$ cat config.mk
export PLATFORM = asap7
export DESIGN_NAME = mat_result_streamer
export DESIGN_NICKNAME = d
export VERILOG_FILES = /design/src/rtl/mat_pkg.sv /design/src/rtl/stream_fifo.sv /design/src/rtl/mat_result_streamer.sv
export SDC_FILE = /design/constraint.sdc
export NUM_CORES = 1
export LEC_CHECK = 0
export BUFFER_PORTS_ARGS = -buffer_cell BUFx2_ASAP7_75t_R
export CORE_ASPECT_RATIO = 1.75
export CORE_MARGIN = 1
export CORE_UTILIZATION = 62
export CORNER = TC
export CTS_BUF_LIST = BUFx4_ASAP7_75t_R
export DETAILED_ROUTE_END_ITERATION = 7
export GPL_TIMING_DRIVEN = 0
export PLACE_DENSITY = 0.94
export SKIP_LAST_GASP = 1
export SLEW_MARGIN = 20
export SYNTH_ARGS = -nofsm -noshare
export SYNTH_HDL_FRONTEND = slang
export SYNTH_SLANG_ARGS = --single-unit
export TNS_END_PERCENT = 10
$ cat constraint.sdc
# times in ps, capacitances in fF
create_clock -name clk -period 320 [get_ports clk]
set_input_delay 32 -clock clk [delete_from_list [all_inputs] [get_ports clk]]
set_output_delay 32 -clock clk [all_outputs]
set_load 10 [all_outputs]
$ cat src/rtl/mat_pkg.sv
// Shared definitions for the matrix-result streaming path: default sizes and
// the streamer FSM state encoding.
package mat_pkg;

  localparam int MATSIZE_DEFAULT = 16;
  localparam int DATA_W_DEFAULT  = 32;

  typedef enum logic [1:0] {
    IDLE   = 2'd0,
    STREAM = 2'd1,
    DRAIN  = 2'd2
  } state_t;

endpackage

$ cat src/rtl/stream_fifo.sv
// Small power-of-two FIFO with a registered head word; the head is presented
// directly as the AXI-Stream data of the streamer.
module stream_fifo #(
  parameter  int DEPTH = 4,
  parameter  int WIDTH = 32,
  localparam int AW    = $clog2(DEPTH),
  localparam int CW    = AW + 1
) (
  input  logic             clk,
  input  logic             rstn,
  input  logic             push_i,
  input  logic [WIDTH-1:0] data_i,
  input  logic             pop_i,
  output logic [WIDTH-1:0] data_o,
  output logic             full_o,
  output logic             empty_o,
  output logic [CW-1:0]    count_o
);

  logic [WIDTH-1:0] mem_q [DEPTH];
  logic [AW-1:0]    wr_ptr_q;
  logic [AW-1:0]    rd_ptr_q;
  logic [CW-1:0]    count_q;
  logic             do_push;
  logic             do_pop;

  assign full_o  = (count_q == CW'(DEPTH));
  assign empty_o = (count_q == '0);
  assign count_o = count_q;
  assign data_o  = mem_q[rd_ptr_q];
  assign do_push = push_i & ~full_o;
  assign do_pop  = pop_i & ~empty_o;

  // NOTE: the storage is reset too, so the exposed head word is a known 0
  // out of reset; this is only reasonable because the array is a few words deep.
  always_ff @(posedge clk or negedge rstn) begin
    if (!rstn) begin
      for (int i = 0; i < DEPTH; i++) mem_q[i] <= '0;
      wr_ptr_q <= '0;
      rd_ptr_q <= '0;
      count_q  <= '0;
    end else begin
      if (do_push) begin
        mem_q[wr_ptr_q] <= data_i;
        wr_ptr_q        <= wr_ptr_q + AW'(1);
      end
      if (do_pop) rd_ptr_q <= rd_ptr_q + AW'(1);
      case ({do_push, do_pop})
        2'b10:   count_q <= count_q + CW'(1);
        2'b01:   count_q <= count_q - CW'(1);
        default: count_q <= count_q;
      endcase
    end
  end

endmodule

$ cat src/rtl/mat_result_streamer.sv
// Reads a finished result frame out of the result BRAM in address order and
// streams it as AXI-Stream beats, with credit-based read issue into a FIFO.
module mat_result_streamer
  import mat_pkg::*;
#(
  parameter  int MATSIZE    = MATSIZE_DEFAULT,
  parameter  int DATA_W     = DATA_W_DEFAULT,
  parameter  int RD_LAT     = 1,
  parameter  int FIFO_DEPTH = 4,
  localparam int FRAME_LEN  = MATSIZE * MATSIZE,
  localparam int ADDR_W     = $clog2(FRAME_LEN)
) (
  input  logic              clk,
  input  logic              rstn,
  input  logic              start,
  output logic              busy,
  output logic              done,
  output logic              start_err,
  output logic              rd_en,
  output logic [ADDR_W-1:0] rd_addr,
  input  logic [DATA_W-1:0] rd_data,
  output logic [DATA_W-1:0] m_tdata,
  output logic              m_tvalid,
  input  logic              m_tready,
  output logic              m_tlast
);

  localparam int                CNT_W    = $clog2(FIFO_DEPTH) + 1;
  localparam logic [ADDR_W-1:0] LAST_IDX = ADDR_W'(FRAME_LEN - 1);

  state_t            state_q, state_d;
  logic [ADDR_W-1:0] addr_q, addr_d;
  logic [ADDR_W-1:0] beat_q, beat_d;
  logic              err_q, err_d;
  logic              done_q, done_d;
  logic [RD_LAT-1:0] vld_q, vld_d;
  logic [CNT_W-1:0]  inflight;
  logic [CNT_W:0]    occupancy;
  logic [CNT_W-1:0]  fifo_count;
  logic              fifo_full;
  logic              fifo_empty;
  logic              credit_ok;
  logic              handshake;

  stream_fifo #(
    .DEPTH (FIFO_DEPTH),
    .WIDTH (DATA_W)
  ) u_fifo (
    .clk     (clk),
    .rstn    (rstn),
    .push_i  (vld_q[RD_LAT-1]),
    .data_i  (rd_data),
    .pop_i   (handshake),
    .data_o  (m_tdata),
    .full_o  (fifo_full),
    .empty_o (fifo_empty),
    .count_o (fifo_count)
  );

  assign m_tvalid  = ~fifo_empty;
  assign m_tlast   = m_tvalid & (beat_q == LAST_IDX);
  assign handshake = m_tvalid & m_tready;
  assign busy      = (state_q != IDLE);
  assign done      = done_q;
  assign start_err = err_q;
  assign rd_addr   = addr_q;

  // Reads still travelling through the BRAM pipeline already own a FIFO slot.
  always_comb begin
    inflight = '0;
    for (int i = 0; i < RD_LAT; i++) inflight = inflight + CNT_W'(vld_q[i]);
    occupancy = {1'b0, fifo_count} + {1'b0, inflight};
    credit_ok = (occupancy < (CNT_W + 1)'(FIFO_DEPTH)) & ~fifo_full;
  end

  // NOTE: every output of this block gets a default before the case, so no
  // path leaves a signal unassigned and no latch is inferred.
  always_comb begin
    state_d = state_q;
    addr_d  = addr_q;
    beat_d  = beat_q;
    err_d   = err_q;
    done_d  = 1'b0;
    rd_en   = 1'b0;

    if (handshake) beat_d = (beat_q == LAST_IDX) ? '0 : beat_q + ADDR_W'(1);
    if (start && (state_q != IDLE)) err_d = 1'b1;

    case (state_q)
      IDLE: begin
        if (start) begin
          state_d = STREAM;
          addr_d  = '0;
          beat_d  = '0;
        end
      end
      STREAM: begin
        if (credit_ok) begin
          rd_en  = 1'b1;
          addr_d = (addr_q == LAST_IDX) ? '0 : addr_q + ADDR_W'(1);
          if (addr_q == LAST_IDX) state_d = DRAIN;
        end
      end
      DRAIN: begin
        if (handshake && m_tlast) begin
          state_d = IDLE;
          done_d  = 1'b1;
        end
      end
      default: state_d = IDLE;
    endcase

    vld_d[0] = rd_en;
    for (int i = 1; i < RD_LAT; i++) vld_d[i] = vld_q[i-1];
  end

  // NOTE: state registers use non-blocking assignments so every flop samples
  // the pre-edge value of its neighbours, independent of statement order.
  always_ff @(posedge clk or negedge rstn) begin
    if (!rstn) begin
      state_q <= IDLE;
      addr_q  <= '0;
      beat_q  <= '0;
      err_q   <= 1'b0;
      done_q  <= 1'b0;
      vld_q   <= '0;
    end else begin
      state_q <= state_d;
      addr_q  <= addr_d;
      beat_q  <= beat_d;
      err_q   <= err_d;
      done_q  <= done_d;
      vld_q   <= vld_d;
    end
  end

endmodule
Yosys cells after proc, flatten, opt, wreduce, memory -nomap -nowiden
Index checks and enable logic that the tools add are counted.
Storage, ports and cells
  flip-flop bits (word level): 156
  latch bits: 0
  memory bits (writable): 0
  memory bits (read-only): 0
  input bits: 36
  memories: 0
Operators by class
  add/sub/neg operators: 7
  multiply operators: 0
  divide/modulo/power cells: 0
  $lt $le $gt $ge: 4
  equality and inequality tests: 11
  shift operators: 0
  muxes and demuxes: 24
  bitwise gates (word level): 9
  reductions and logical operators: 10
Operator list (number)
  128-bit bitwise mux: 1
  32-bit 2-to-1 mux: 3
  32-bit binary-select mux with 2-bit select: 1
  32-bit demux with 2-bit select: 1
  8-bit 2-to-1 mux: 7
  8-bit by 1-bit adder with 8-bit output, second input constant: 2
  8-bit equality test, second input constant: 2
  8-bit one-hot mux with 2 select lines: 1
  2-bit 2-to-1 mux: 4
  2-bit != test, second input constant: 4
  3-bit >= comparator, second input constant: 2
  2-bit NOT with 3-bit output: 2
  2-bit one-hot mux with 3 select lines: 1
  3-bit one-hot mux with 2 select lines: 1
  2-bit nonzero test: 3
  1-bit AND: 5
  2-bit by 1-bit adder with 2-bit output, second input constant: 2
  3-bit by 1-bit adder with 4-bit output: 1
  2-bit by 1-bit equality test with 1-bit output, second input constant: 2
  2-bit equality test, second input constant: 2
  4-bit by 3-bit less-than comparator with 1-bit output, second input constant: 1
  1-bit 2-to-1 mux: 4
  4-bit AND reduction: 1
  3-bit by 1-bit adder with 3-bit output, second input constant: 1
  other kinds (8): 11

Longest topological paths before layout
Gate-level depths: netlist of the first run.
  depth in word-level cells: 6
  gate-level depth with buffers: 7

By module
A second synthesis of the first run with hierarchy kept.
Unflattened totals
  cells, all modules: 822
  area, all modules: 118.885 um^2
By module, submodules not included
  stream_fifo: times used 1, cells an instance 708, area an instance 102.716 um^2
  mat_result_streamer: times used 1, cells an instance 114, area an instance 16.169 um^2

Worst setup path before layout of the first run
Ideal clock, no wire load.
  path kind: register to register
  start: register state_q[1]
  end: register addr_q[6] (netlist: rd_addr[6])
  setup time: 25.5 ps
  arrival time: 255.4 ps
  setup slack: 39.2 ps
  cell stages (with the launch flop): 6
  buffers on the path: 1
  period minus slack after synthesis: 280.8 ps
  cells stage by stage: DFFASRHQNx1 > NAND2x1 > OR2x2 > BUFx2 > OAI22x1 > AOI21x1
Between the ends
  longest elaborated chain between the ends: 3
Ends and longest elaborated chain
  start, declared: RTL line mat_result_streamer.sv:31  | state_t state_q, state_d;
  start signal, assigned: RTL line mat_result_streamer.sv:128  | state_q <= state_d;
  2-bit by 1-bit equality test with 1-bit output or 2-bit zero test (tied branches): RTL line mat_result_streamer.sv:89  | case (state_q)
  2-bit != test (no line) or 2-bit nonzero test (tied branches)
  3-bit AND reduction (no line)
  end signal, assigned: RTL line mat_result_streamer.sv:129  | addr_q <= addr_d;
  end, declared: RTL line mat_result_streamer.sv:32  | logic [ADDR_W-1:0] addr_q, addr_d;
Several ways; a longest one is shown, not always the timed one.
A chain may end at the register's enable or synchronous reset.

Worst setup path in the final report of the first run
  start: register u_fifo.rd_ptr_q[0]
  end: output m_tdata[13]
Between the ends
  longest elaborated chain between the ends: 4
Ends and longest elaborated chain
  start, declared: RTL line stream_fifo.sv:22  | logic [AW-1:0] rd_ptr_q;
  start signal, assigned: RTL line stream_fifo.sv:47  | if (do_pop) rd_ptr_q <= rd_ptr_q + AW'(1);
  2-bit NOT with 3-bit output (not written as such): RTL line stream_fifo.sv:30  | assign data_o = mem_q[rd_ptr_q];
  32-bit binary-select mux with 2-bit select: RTL line stream_fifo.sv:30
  32-bit 2-to-1 mux (not written as such) (2 in series): RTL line stream_fifo.sv:30
  end, declared: RTL line mat_result_streamer.sv:22  | output logic [DATA_W-1:0] m_tdata,
No other way between the ends. The select of a mux whose other input is x is not followed.

==> metrics.yaml, run 1 <==
initial_core_util_pct: 63.06
rsz0062_at_grt: "true"
crit_type: "reg -> out"
cp_max_fo: 10
drc: 0
die_x_um: 12.47
fin_area_um2: 148.2
drtIter0Drc: 244
ys_ff_latch: 156
cts_buffers: 17
clock_tree.root_cell: "BUFx4"
yosys-top-cells-area: "DFFASRHQNx1 50%, AO21x1 8.8%, AND3x1 5.2%"
dpl-instance-area_um2: 136.4
clkLatencyLatePin_ps: 77
power_uw: 4086
worst_pin_slew_ps: 192.6
routed_wirelength_um: 2802
synth_area_leader_cell: "DFFASRHQNx1"
setup_ws_ps: -26.33
worst_ep_arrival_time_ps: 314
reg2reg_slack_ps: 38
p_switching_uw: 1857
syn2layout_area_growth_pct: 24.65
power_frac_comb_pct: 63.1
dieArea_um2: 253.3
netlist_area_um2: 118.9
cts_sinks: 156
ant_nets: 0
n_antenna_cell: 0
coreArea_um2: 188.5
place.gp.congestion: 0.5678
startpoint_type: "flop"
slew_viol_final: 0
grt_pass1_wl_um: 4340
synth_warnings: 1
pin_count: 82
hold_class: "in -> reg"
grt_max_degree: 61
min_period_ps: 346.3
synth_top_cell_area_share_pct: 49.74
routed_via_density: 6.935
num_rows: 67
status: "finished, violations left"
dp.final_hpwl_um: 1874
die_h_um: 20.32
track_usage_pct: 13.59
max_slew_margin_pct: 39.82
violations: "setup timing"
hold_violations: 0
clk_pin_slew_ps: 27
yosys_most_used_dff: "DFFASRHQNx1"
fmaxAchievable_mhz: 2887
swShare_pct: 45.44
layout.nets: 1213
endpoint_kind: "primary output"
layout-drive-gt1-share_pct: 33.56
cts_tree: "done"
firstDrtPassIters: 4
io_buffers: 81
async_reset_ff_share_pct: 100.0
grt_pass1_vias: 8649
avgSynthCellArea_um2: 0.1405
power_frac_seq_pct: 28.4
intPower_uw: 2229
synth.distinct_cells: 35
yosysSeqAreaShare_pct: 49.74
vias: 9175
h-tree-depth: 4
fin_skew_ps: 6.203
overflow: 0
power_density_mw_per_mm2: 27570
vdd_drop_max_mv: 16.22
syn_inst: 846
power.share.clock_pct: 8.5
avgRoutedWirePerCell_um: 2.118
setup_viol: 33
cap_violations: 0
worstPathRequired_ps: 288
period_share_pct: 108.2
p_leak_uw: 0.1006
clock_path_buffers: 2
cells in the mapped netlist, types with 6 or more instances:
cell,count
AO21x1,119
BUFx6f,12
AND2x2,6
INVx1,119
BUFx3,16
AND3x1,70
OR3x1,8
NAND2x1,70
OR4x1,7
OA21x2,33
OA211x2,42
DFFASRHQNx1,156
NOR2x1,66
AO21x2,48
OAI21x1,8
BUFx2,30
repair_timing:
action                     4_1_cts  5_1_grt
gates resized for setup         95       23
hold endpoints to repair       171        0
gates cloned                     1        1
hold buffers                    71        0
setup endpoints to repair       33       33
setup buffers                    1        0
power groups by stage:
stage	Sequential, uW	Clock [uW]	Combinational [uW]
after floorplan	1150	0	1950
after global placement	1160	0	2280
after detailed placement	1170	0	2310
after CTS	1150	345	2500
after global routing	1170	361	2650
final	1160	347	2580
cell type report:
cell class / count / area [um^2]
Clock buffer: 19 / 1.939
Tie cell: 156 / 6.823
Inverter: 120 / 5.263
Tap cell: 134 / 3.907
Sequential cell: 156 / 59.14
Multi-Input combinational cell: 509 / 48.93
Clock inverter: 12 / 1.327
Fill cell: 746 / 40.34
Buffer: 60 / 6.590
Timing Repair Buffer: 157 / 14.27
final timing paths:
kind                                                start                             to  depth (start not counted)
max                        u_fifo.rd_ptr_q[0]$_DFFE_PN0P_                    m_tdata[13]                          5
min                                            rd_data[7]   u_fifo.mem_q[39]$_DFFE_PN0P_                          4
max reg2reg                               vld_q$_DFF_PN0_   u_fifo.mem_q[53]$_DFFE_PN0P_                          5
min reg2reg                           beat_q[7]$_DFF_PN0_            beat_q[7]$_DFF_PN0_                          1
max in group asynchronous                            rstn  u_fifo.mem_q[105]$_DFFE_PN0P_                          5
min in group asynchronous                            rstn         state_q[1]$_DFFE_PN0P_                          5
cells by family after synthesis:
logic type | Yosys count | share of synthesized area [%]
AOI/OAI and AO/OA | 261 | 21.90
xor gates and xnor gates | 7 | 0.9443
buffers and inverters | 180 | 9.112
DFF | 156 | 49.74
other | 1 | 0.03679
and+or+nand+nor | 241 | 18.26
worst max-delay path, stage by stage (launching register included):
cell and delay (ps):
DFFASRHQNx1 84, BUFx6f 35, BUFx4f 26, OA211x2 34
AO21x1 29, BUFx6f 26
sequential cells by signal (all words and copies together), names as in the netlist:
| signal | flops |
|---|---|
| beat_q | 8 |
| done | 1 |
| rd_addr | 8 |
| start_err | 1 |
| state_q | 2 |
| u_fifo.count_o | 3 |
| u_fifo.mem_q | 128 |
| u_fifo.rd_ptr_q | 2 |
| u_fifo.wr_ptr_q | 2 |
| vld_q | 1 |
through the flow:
| step | worst slack, ps | util, % | hold slack [ps] | instances | TNS, ps |
|---|---|---|---|---|---|
| global placement | 12.84 | 71.86 | 57.86 | 1216 | 0 |
| floorplan | 39.18 | - | 10.84 | 1001 | 0 |
| global route | -35.31 | 78.60 | 1.039 | 1323 | -1002 |
| CTS | -19.92 | 78.09 | 3.493 | 1322 | -591.6 |
| finish | -26.33 | 78.60 | 4.687 | 1323 | -658.5 |
| detailed placement | 28.78 | 72.35 | 46.59 | 1218 | 0 |
layout by cell type (no fill, tap or decap), drive strengths merged, types with 3 or more instances in the layout:
cell,count
OA21,33
OR3,8
NOR2,66
BUF,236
AOI21,5
OAI21,8
AND2,6
OR2,5
DFFASRHQN,156
XNOR2,4
OR4,7
INV,131
TIEHI,156
AND3,72
OA211,42
NAND2,73
XOR2,3
AO21,167
layer usage:
layer | global-route usage (%) | vias up | wire length [um]
M3 | 32.68 | 912 | 1640
M5 | 3.413 | 0 | 86
M7 | 0 | - | 0
M1 | - | 3283 | -
M4 | 3.024 | 90 | 375
M6 | 0 | 0 | 0
M2 | 26.21 | 4890 | 700
Note: power is estimated with default switching activity, not from simulation.
==> inputs of run 2 (changes only) <==
Settings changed: CORE_ASPECT_RATIO 1.75 to default.
==> run 2 against run 1 <==
The flow still finishes with violations (setup timing). Cell count is 2.2% lower. Combinational power is essentially flat. Sequential cell count unchanged. Global-route usage grew 0.48 points. Sequential power hardly changed. Clock-buffer cell count is 1 lower. Clock power fell by 11%. Power fell by 0.31%. Register-to-register slack improved by 6 ps. First-iteration DRC count up 34%. Core utilization is 0.54 points higher. Die area down 0.85%. Highest routed layer is now M6.
==> metrics.yaml, run 2 (same netlist as run 1, synthesis figures left out) <==
highest_layer: "M6"
status: "finished, violations left"
setup_ws_ps: -27.27
fin_area_um2: 147.1
die_x_um: 15.85
hold_class: "in -> reg"
period_share_pct: 108.5
wl_m4_um: 480
avgRoutedWirePerCell_um: 2.225
h-tree-depth: 4
pre_cts_ws_ps: 26.23
layout.nets: 1219
worst_pin_slew_ps: 224.3
power.share.clock_pct: 7.6
cap_violations: 0
routed_wirelength_um: 2879
num_rows: 50
cp_max_fo: 10
dpl-instance-area_um2: 135.4
layout-drive-gt1-share_pct: 34.00
clock_tree.root_cell: "BUFx4"
endpoint_kind: "primary output"
fmaxAchievable_mhz: 2880
wirelength_m2_um: 764
min_period_ps: 347.3
rsz0062_at_grt: "true"
dr_wl_m3_um: 1526
grt_max_degree: 60
worst_ep_arrival_time_ps: 315
drtIter0Drc: 327
violations: "setup timing"
vdd_drop_max_mv: 8.531
dp.final_hpwl_um: 1757
coreArea_um2: 185.9
n_antenna_cell: 0
max_slew_margin_pct: 29.92
initial_core_util_pct: 63.95
slew_viol_final: 0
drc: 0
ant_nets: 0
power_frac_comb_pct: 63.8
startpoint_type: "flop"
p_switching_uw: 1856
cts_tree: "done"
clock_path_buffers: 2
cts_sinks: 156
power_frac_seq_pct: 28.5
pin_count: 82
routed_via_density: 7.289
clk_pin_slew_ps: 25
fin_skew_ps: 5.388
fin_cells: 1294
intPower_uw: 2217
track_usage_pct: 14.07
vias: 9432
grt_pass1_vias: 8870
layout_common_cells: "156 x DFFASRHQNx1, 156 x TIEHIx1, 139 x BUFx2"
cts_buffers: 17
dieArea_um2: 251.1
firstDrtPassIters: 4
power_density_mw_per_mm2: 27680
io_buffers: 81
worstPathRequired_ps: 288
p_leak_uw: 0.1004
syn2layout_area_growth_pct: 23.76
place.gp.congestion: 0.6063
hold_violations: 0
swShare_pct: 45.57
grt_pass1_wl_um: 4451
overflow: 0
crit_type: "reg -> out"
regMostFlops: "u_fifo.mem_q"
die_h_um: 15.85
clkLatencyLatePin_ps: 77
setup_viol: 32
largest_register_ffs: 128
dpl.cell_count: 1184
utilization_pct: 79.15
[run 2: area by class of cell]
class,instances,area [um^2]
well taps,100,2.916
clock inverters,12,0.7582
clock buffers,18,1.837
repair buffers,163,14.64
tie cells,156,6.823
fillers,716,38.77
inverters,120,5.263
flip-flops and latches,156,59.14
multi-input cells,509,49.05
plain buffers,60,6.707
[run 2: final timing paths]
check,cells past startpoint,start,endpoint,slack [ps]
min,4,rd_data[20],u_fifo.mem_q[52]$_DFFE_PN0P_,5
min in group asynchronous,5,rstn,u_fifo.mem_q[9]$_DFFE_PN0P_,17
max,4,u_fifo.rd_ptr_q[1]$_DFFE_PN0P_,m_tdata[2],-27
min reg2reg,1,beat_q[7]$_DFF_PN0_,beat_q[7]$_DFF_PN0_,58
max reg2reg,5,vld_q$_DFF_PN0_,u_fifo.mem_q[37]$_DFFE_PN0P_,44
max in group asynchronous,5,rstn,u_fifo.mem_q[87]$_DFFE_PN0P_,208
[run 2: worst max-delay path, stage by stage, from the launching register on]
cell and delay, ps:
DFFASRHQNx1 83, INVx1 44, BUFx2 47, AO21x1 32, BUFx6f 27
[run 2: power groups by stage]
stage	registers (uW)	clock network, uW	logic, uW
detailed placement	1170	0	2310
finish	1160	310	2600
CTS	1150	306	2540
global route	1180	325	2670
global placement	1160	0	2270
floorplan	1150	0	1950
[run 2: through the flow]
stage / total power [uW] / setup TNS (ps) / hold slack, ps
2_1_floorplan: 3095 / 0 / 10.84
3_3_place_gp: 3438 / 0 / 57.75
3_5_place_dp: 3481 / 0 / 48.54
4_1_cts: 3998 / -437.8 / 0.2339
5_1_grt: 4166 / -948.2 / 1.483
6_report: 4073 / -682.9 / 5.442
[run 2: what timing repair did]
| item | 4_1_cts | 5_1_grt |
|---|---|---|
| setup buffers | 2 | 0 |
| cloned | 3 | 0 |
| resized for setup | 109 | 8 |
| hold endpoints to repair | 176 | 4 |
| setup endpoints to repair | 32 | 33 |
| hold buffers | 71 | 4 |
[run 2: layer usage]
metal  up-vias  track usage [%]
M1        3294                -
M2        4960            29.86
M3        1062            30.64
M4         112            4.087
M5           4            4.098
M6           0                0
M7           -                0
==> inputs of run 3 (changes only) <==
Settings changed: CORE_UTILIZATION 62 to 30, PLACE_DENSITY 0.94 to 0.58.
==> run 3 against run 2 <==
The flow still finishes with violations (setup timing). Cell area increased by 1.9%. Critical path depth grew 1. Routed wire length increased by 2.2%. Largest power group unchanged.
==> metrics.yaml, run 3 (same netlist as run 1, synthesis figures left out) <==
dpl-instance-area_um2: 136.8
rsz0062_at_grt: "true"
crit_type: "reg -> out"
setup_viol: 33
cts_sinks: 156
cap_violations: 0
intPower_uw: 2186
worstPathRequired_ps: 288
min_to: "u_fifo.mem_q[58]$_DFFE_PN0P_"
track_usage_pct: 7.458
reg2reg_to: "u_fifo.mem_q[37]$_DFFE_PN0P_"
power.share.clock_pct: 9.0
hold_class: "in -> reg"
grt_pass1_vias: 8306
largest_register_ffs: 128
drtIter0Drc: 161
die_h_um: 21.91
p_switching_uw: 1845
fmaxAchievable_mhz: 2891
power_frac_seq_pct: 28.6
p_leak_uw: 0.1009
endpoint_kind: "primary output"
routed_via_density: 6.581
fin_skew_ps: 6.262
coreArea_um2: 391.7
swShare_pct: 45.76
h-tree-depth: 4
clk_pin_slew_ps: 29
avgRoutedWirePerCell_um: 2.164
ant_nets: 0
layout_commonest_cell: "BUFx2"
grt_pass1_wl_um: 4473
worstSetupStartpoint: "u_fifo.rd_ptr_q[0]$_DFFE_PN0P_"
hp-start: "rd_data[26]"
regMostFlops: "u_fifo.mem_q"
max_slew_margin_pct: 46.05
dp.final_hpwl_um: 1955
die_x_um: 21.91
clock_path_buffers: 2
startpoint_type: "flop"
layout.nets: 1236
power_frac_comb_pct: 62.5
io_buffers: 81
grt_max_degree: 67
setup_ws_ps: -25.95
num_rows: 73
vias: 8943
layout-drive-gt1-share_pct: 34.79
nFillCells: 2004
initial_core_util_pct: 30.35
hold_depth: 4
drc: 0
status: "finished, violations left"
worst_ep_arrival_time_ps: 314
holdWs_ps: 4.243
place.gp.congestion: 0.5518
violations: "setup timing"
firstDrtPassIters: 5
utilization_pct: 38.29
overflow: 0
clock_tree.root_cell: "BUFx4"
dieArea_um2: 479.9
power_density_mw_per_mm2: 26870
cts_buffers: 17
syn2layout_area_growth_pct: 26.16
pin_count: 82
r2r-start: "vld_q$_DFF_PN0_"
cp_max_fo: 10
fin_area_um2: 150.0
hold_violations: 0
layout_common_cells: "159 x BUFx2, 156 x DFFASRHQNx1, 156 x TIEHIx1"
n_antenna_cell: 0
clkLatencyLatePin_ps: 78
worst_pin_slew_ps: 172.6
worstRegToRegCells: 5
period_share_pct: 108.1
reg2reg_slack_ps: 43
routed_wirelength_um: 2941
vdd_drop_max_mv: 6.759
cts_tree: "done"
min_period_ps: 346.0
slew_viol_final: 0
-- run 3: power groups by stage --
| stage | registers, uW | logic, uW | clock network, uW |
|---|---|---|---|
| floorplan | 1150 | 1950 | 0 |
| global placement | 1170 | 2330 | 0 |
| detailed placement | 1170 | 2340 | 0 |
| CTS | 1150 | 2520 | 367 |
| global route | 1170 | 2620 | 384 |
| finish | 1150 | 2520 | 362 |
-- run 3: layer usage --
metal	track usage, %	wire [um]	share of wire (%)	vias to the layer above
M6	0	0	0	0
M5	1.452	50	1.7	0
M1	-	-	-	3330
M2	16.99	1166	40	5093
M4	2.076	222	7.5	57
M3	15.72	1502	51	463
M7	0	0	0	-
-- run 3: stage by stage --
step | TNS [ps] | std cells | setup WS, ps | power (uW)
2_1_floorplan | 0 | 1001 | 39.18 | 3095
3_3_place_gp | -1330 | 1228 | -19.97 | 3494
3_5_place_dp | 0 | 1230 | 22.94 | 3507
4_1_cts | -851.0 | 1350 | -28.24 | 4042
5_1_grt | -1224 | 1359 | -39.99 | 4169
6_report | -714.8 | 1359 | -25.95 | 4031
-- run 3: how the worst max path moves through the flow --
stage / slack (ps) / end
after global routing: -40 / m_tdata[23]
after floorplan: 39 / rd_addr[6]$_DFFE_PN0P_
after CTS: -28 / m_tdata[31]
final: -26 / m_tdata[30]
after detailed placement: 23 / m_tdata[31]
after global placement: -20 / u_fifo.mem_q[20]$_DFFE_PN0P_
-- run 3: layout make-up --
| type | instances | area (um^2) | share of cell area, % |
|---|---|---|---|
| inverters | 120 | 5.263 | 3.509 |
| tie cells | 156 | 6.823 | 4.549 |
| repair buffers | 180 | 15.56 | 10.37 |
| flip-flops and latches | 156 | 59.14 | 39.43 |
| clock inverters | 15 | 2.070 | 1.380 |
| well taps | 146 | 4.257 | 2.839 |
| multi-input cells | 509 | 48.87 | 32.58 |
| clock buffers | 17 | 1.735 | 1.157 |
| plain buffers | 60 | 6.269 | 4.180 |
-- run 3: what timing repair did --
item                                    4_1_cts  5_1_grt
endpoints found under the setup margin       33       34
gates cloned                                  2        0
setup buffers                                 0        0
endpoints found under the hold margin       216       13
hold buffers                                 86        9
gates resized for setup                      96        2
-- run 3: worst max-delay path: stages (launching register included) --
cell and delay [ps]:
DFFASRHQNx1 83, BUFx6f 32, BUFx4f 25, OA211x2 38, AO21x1 28, BUFx6f 25
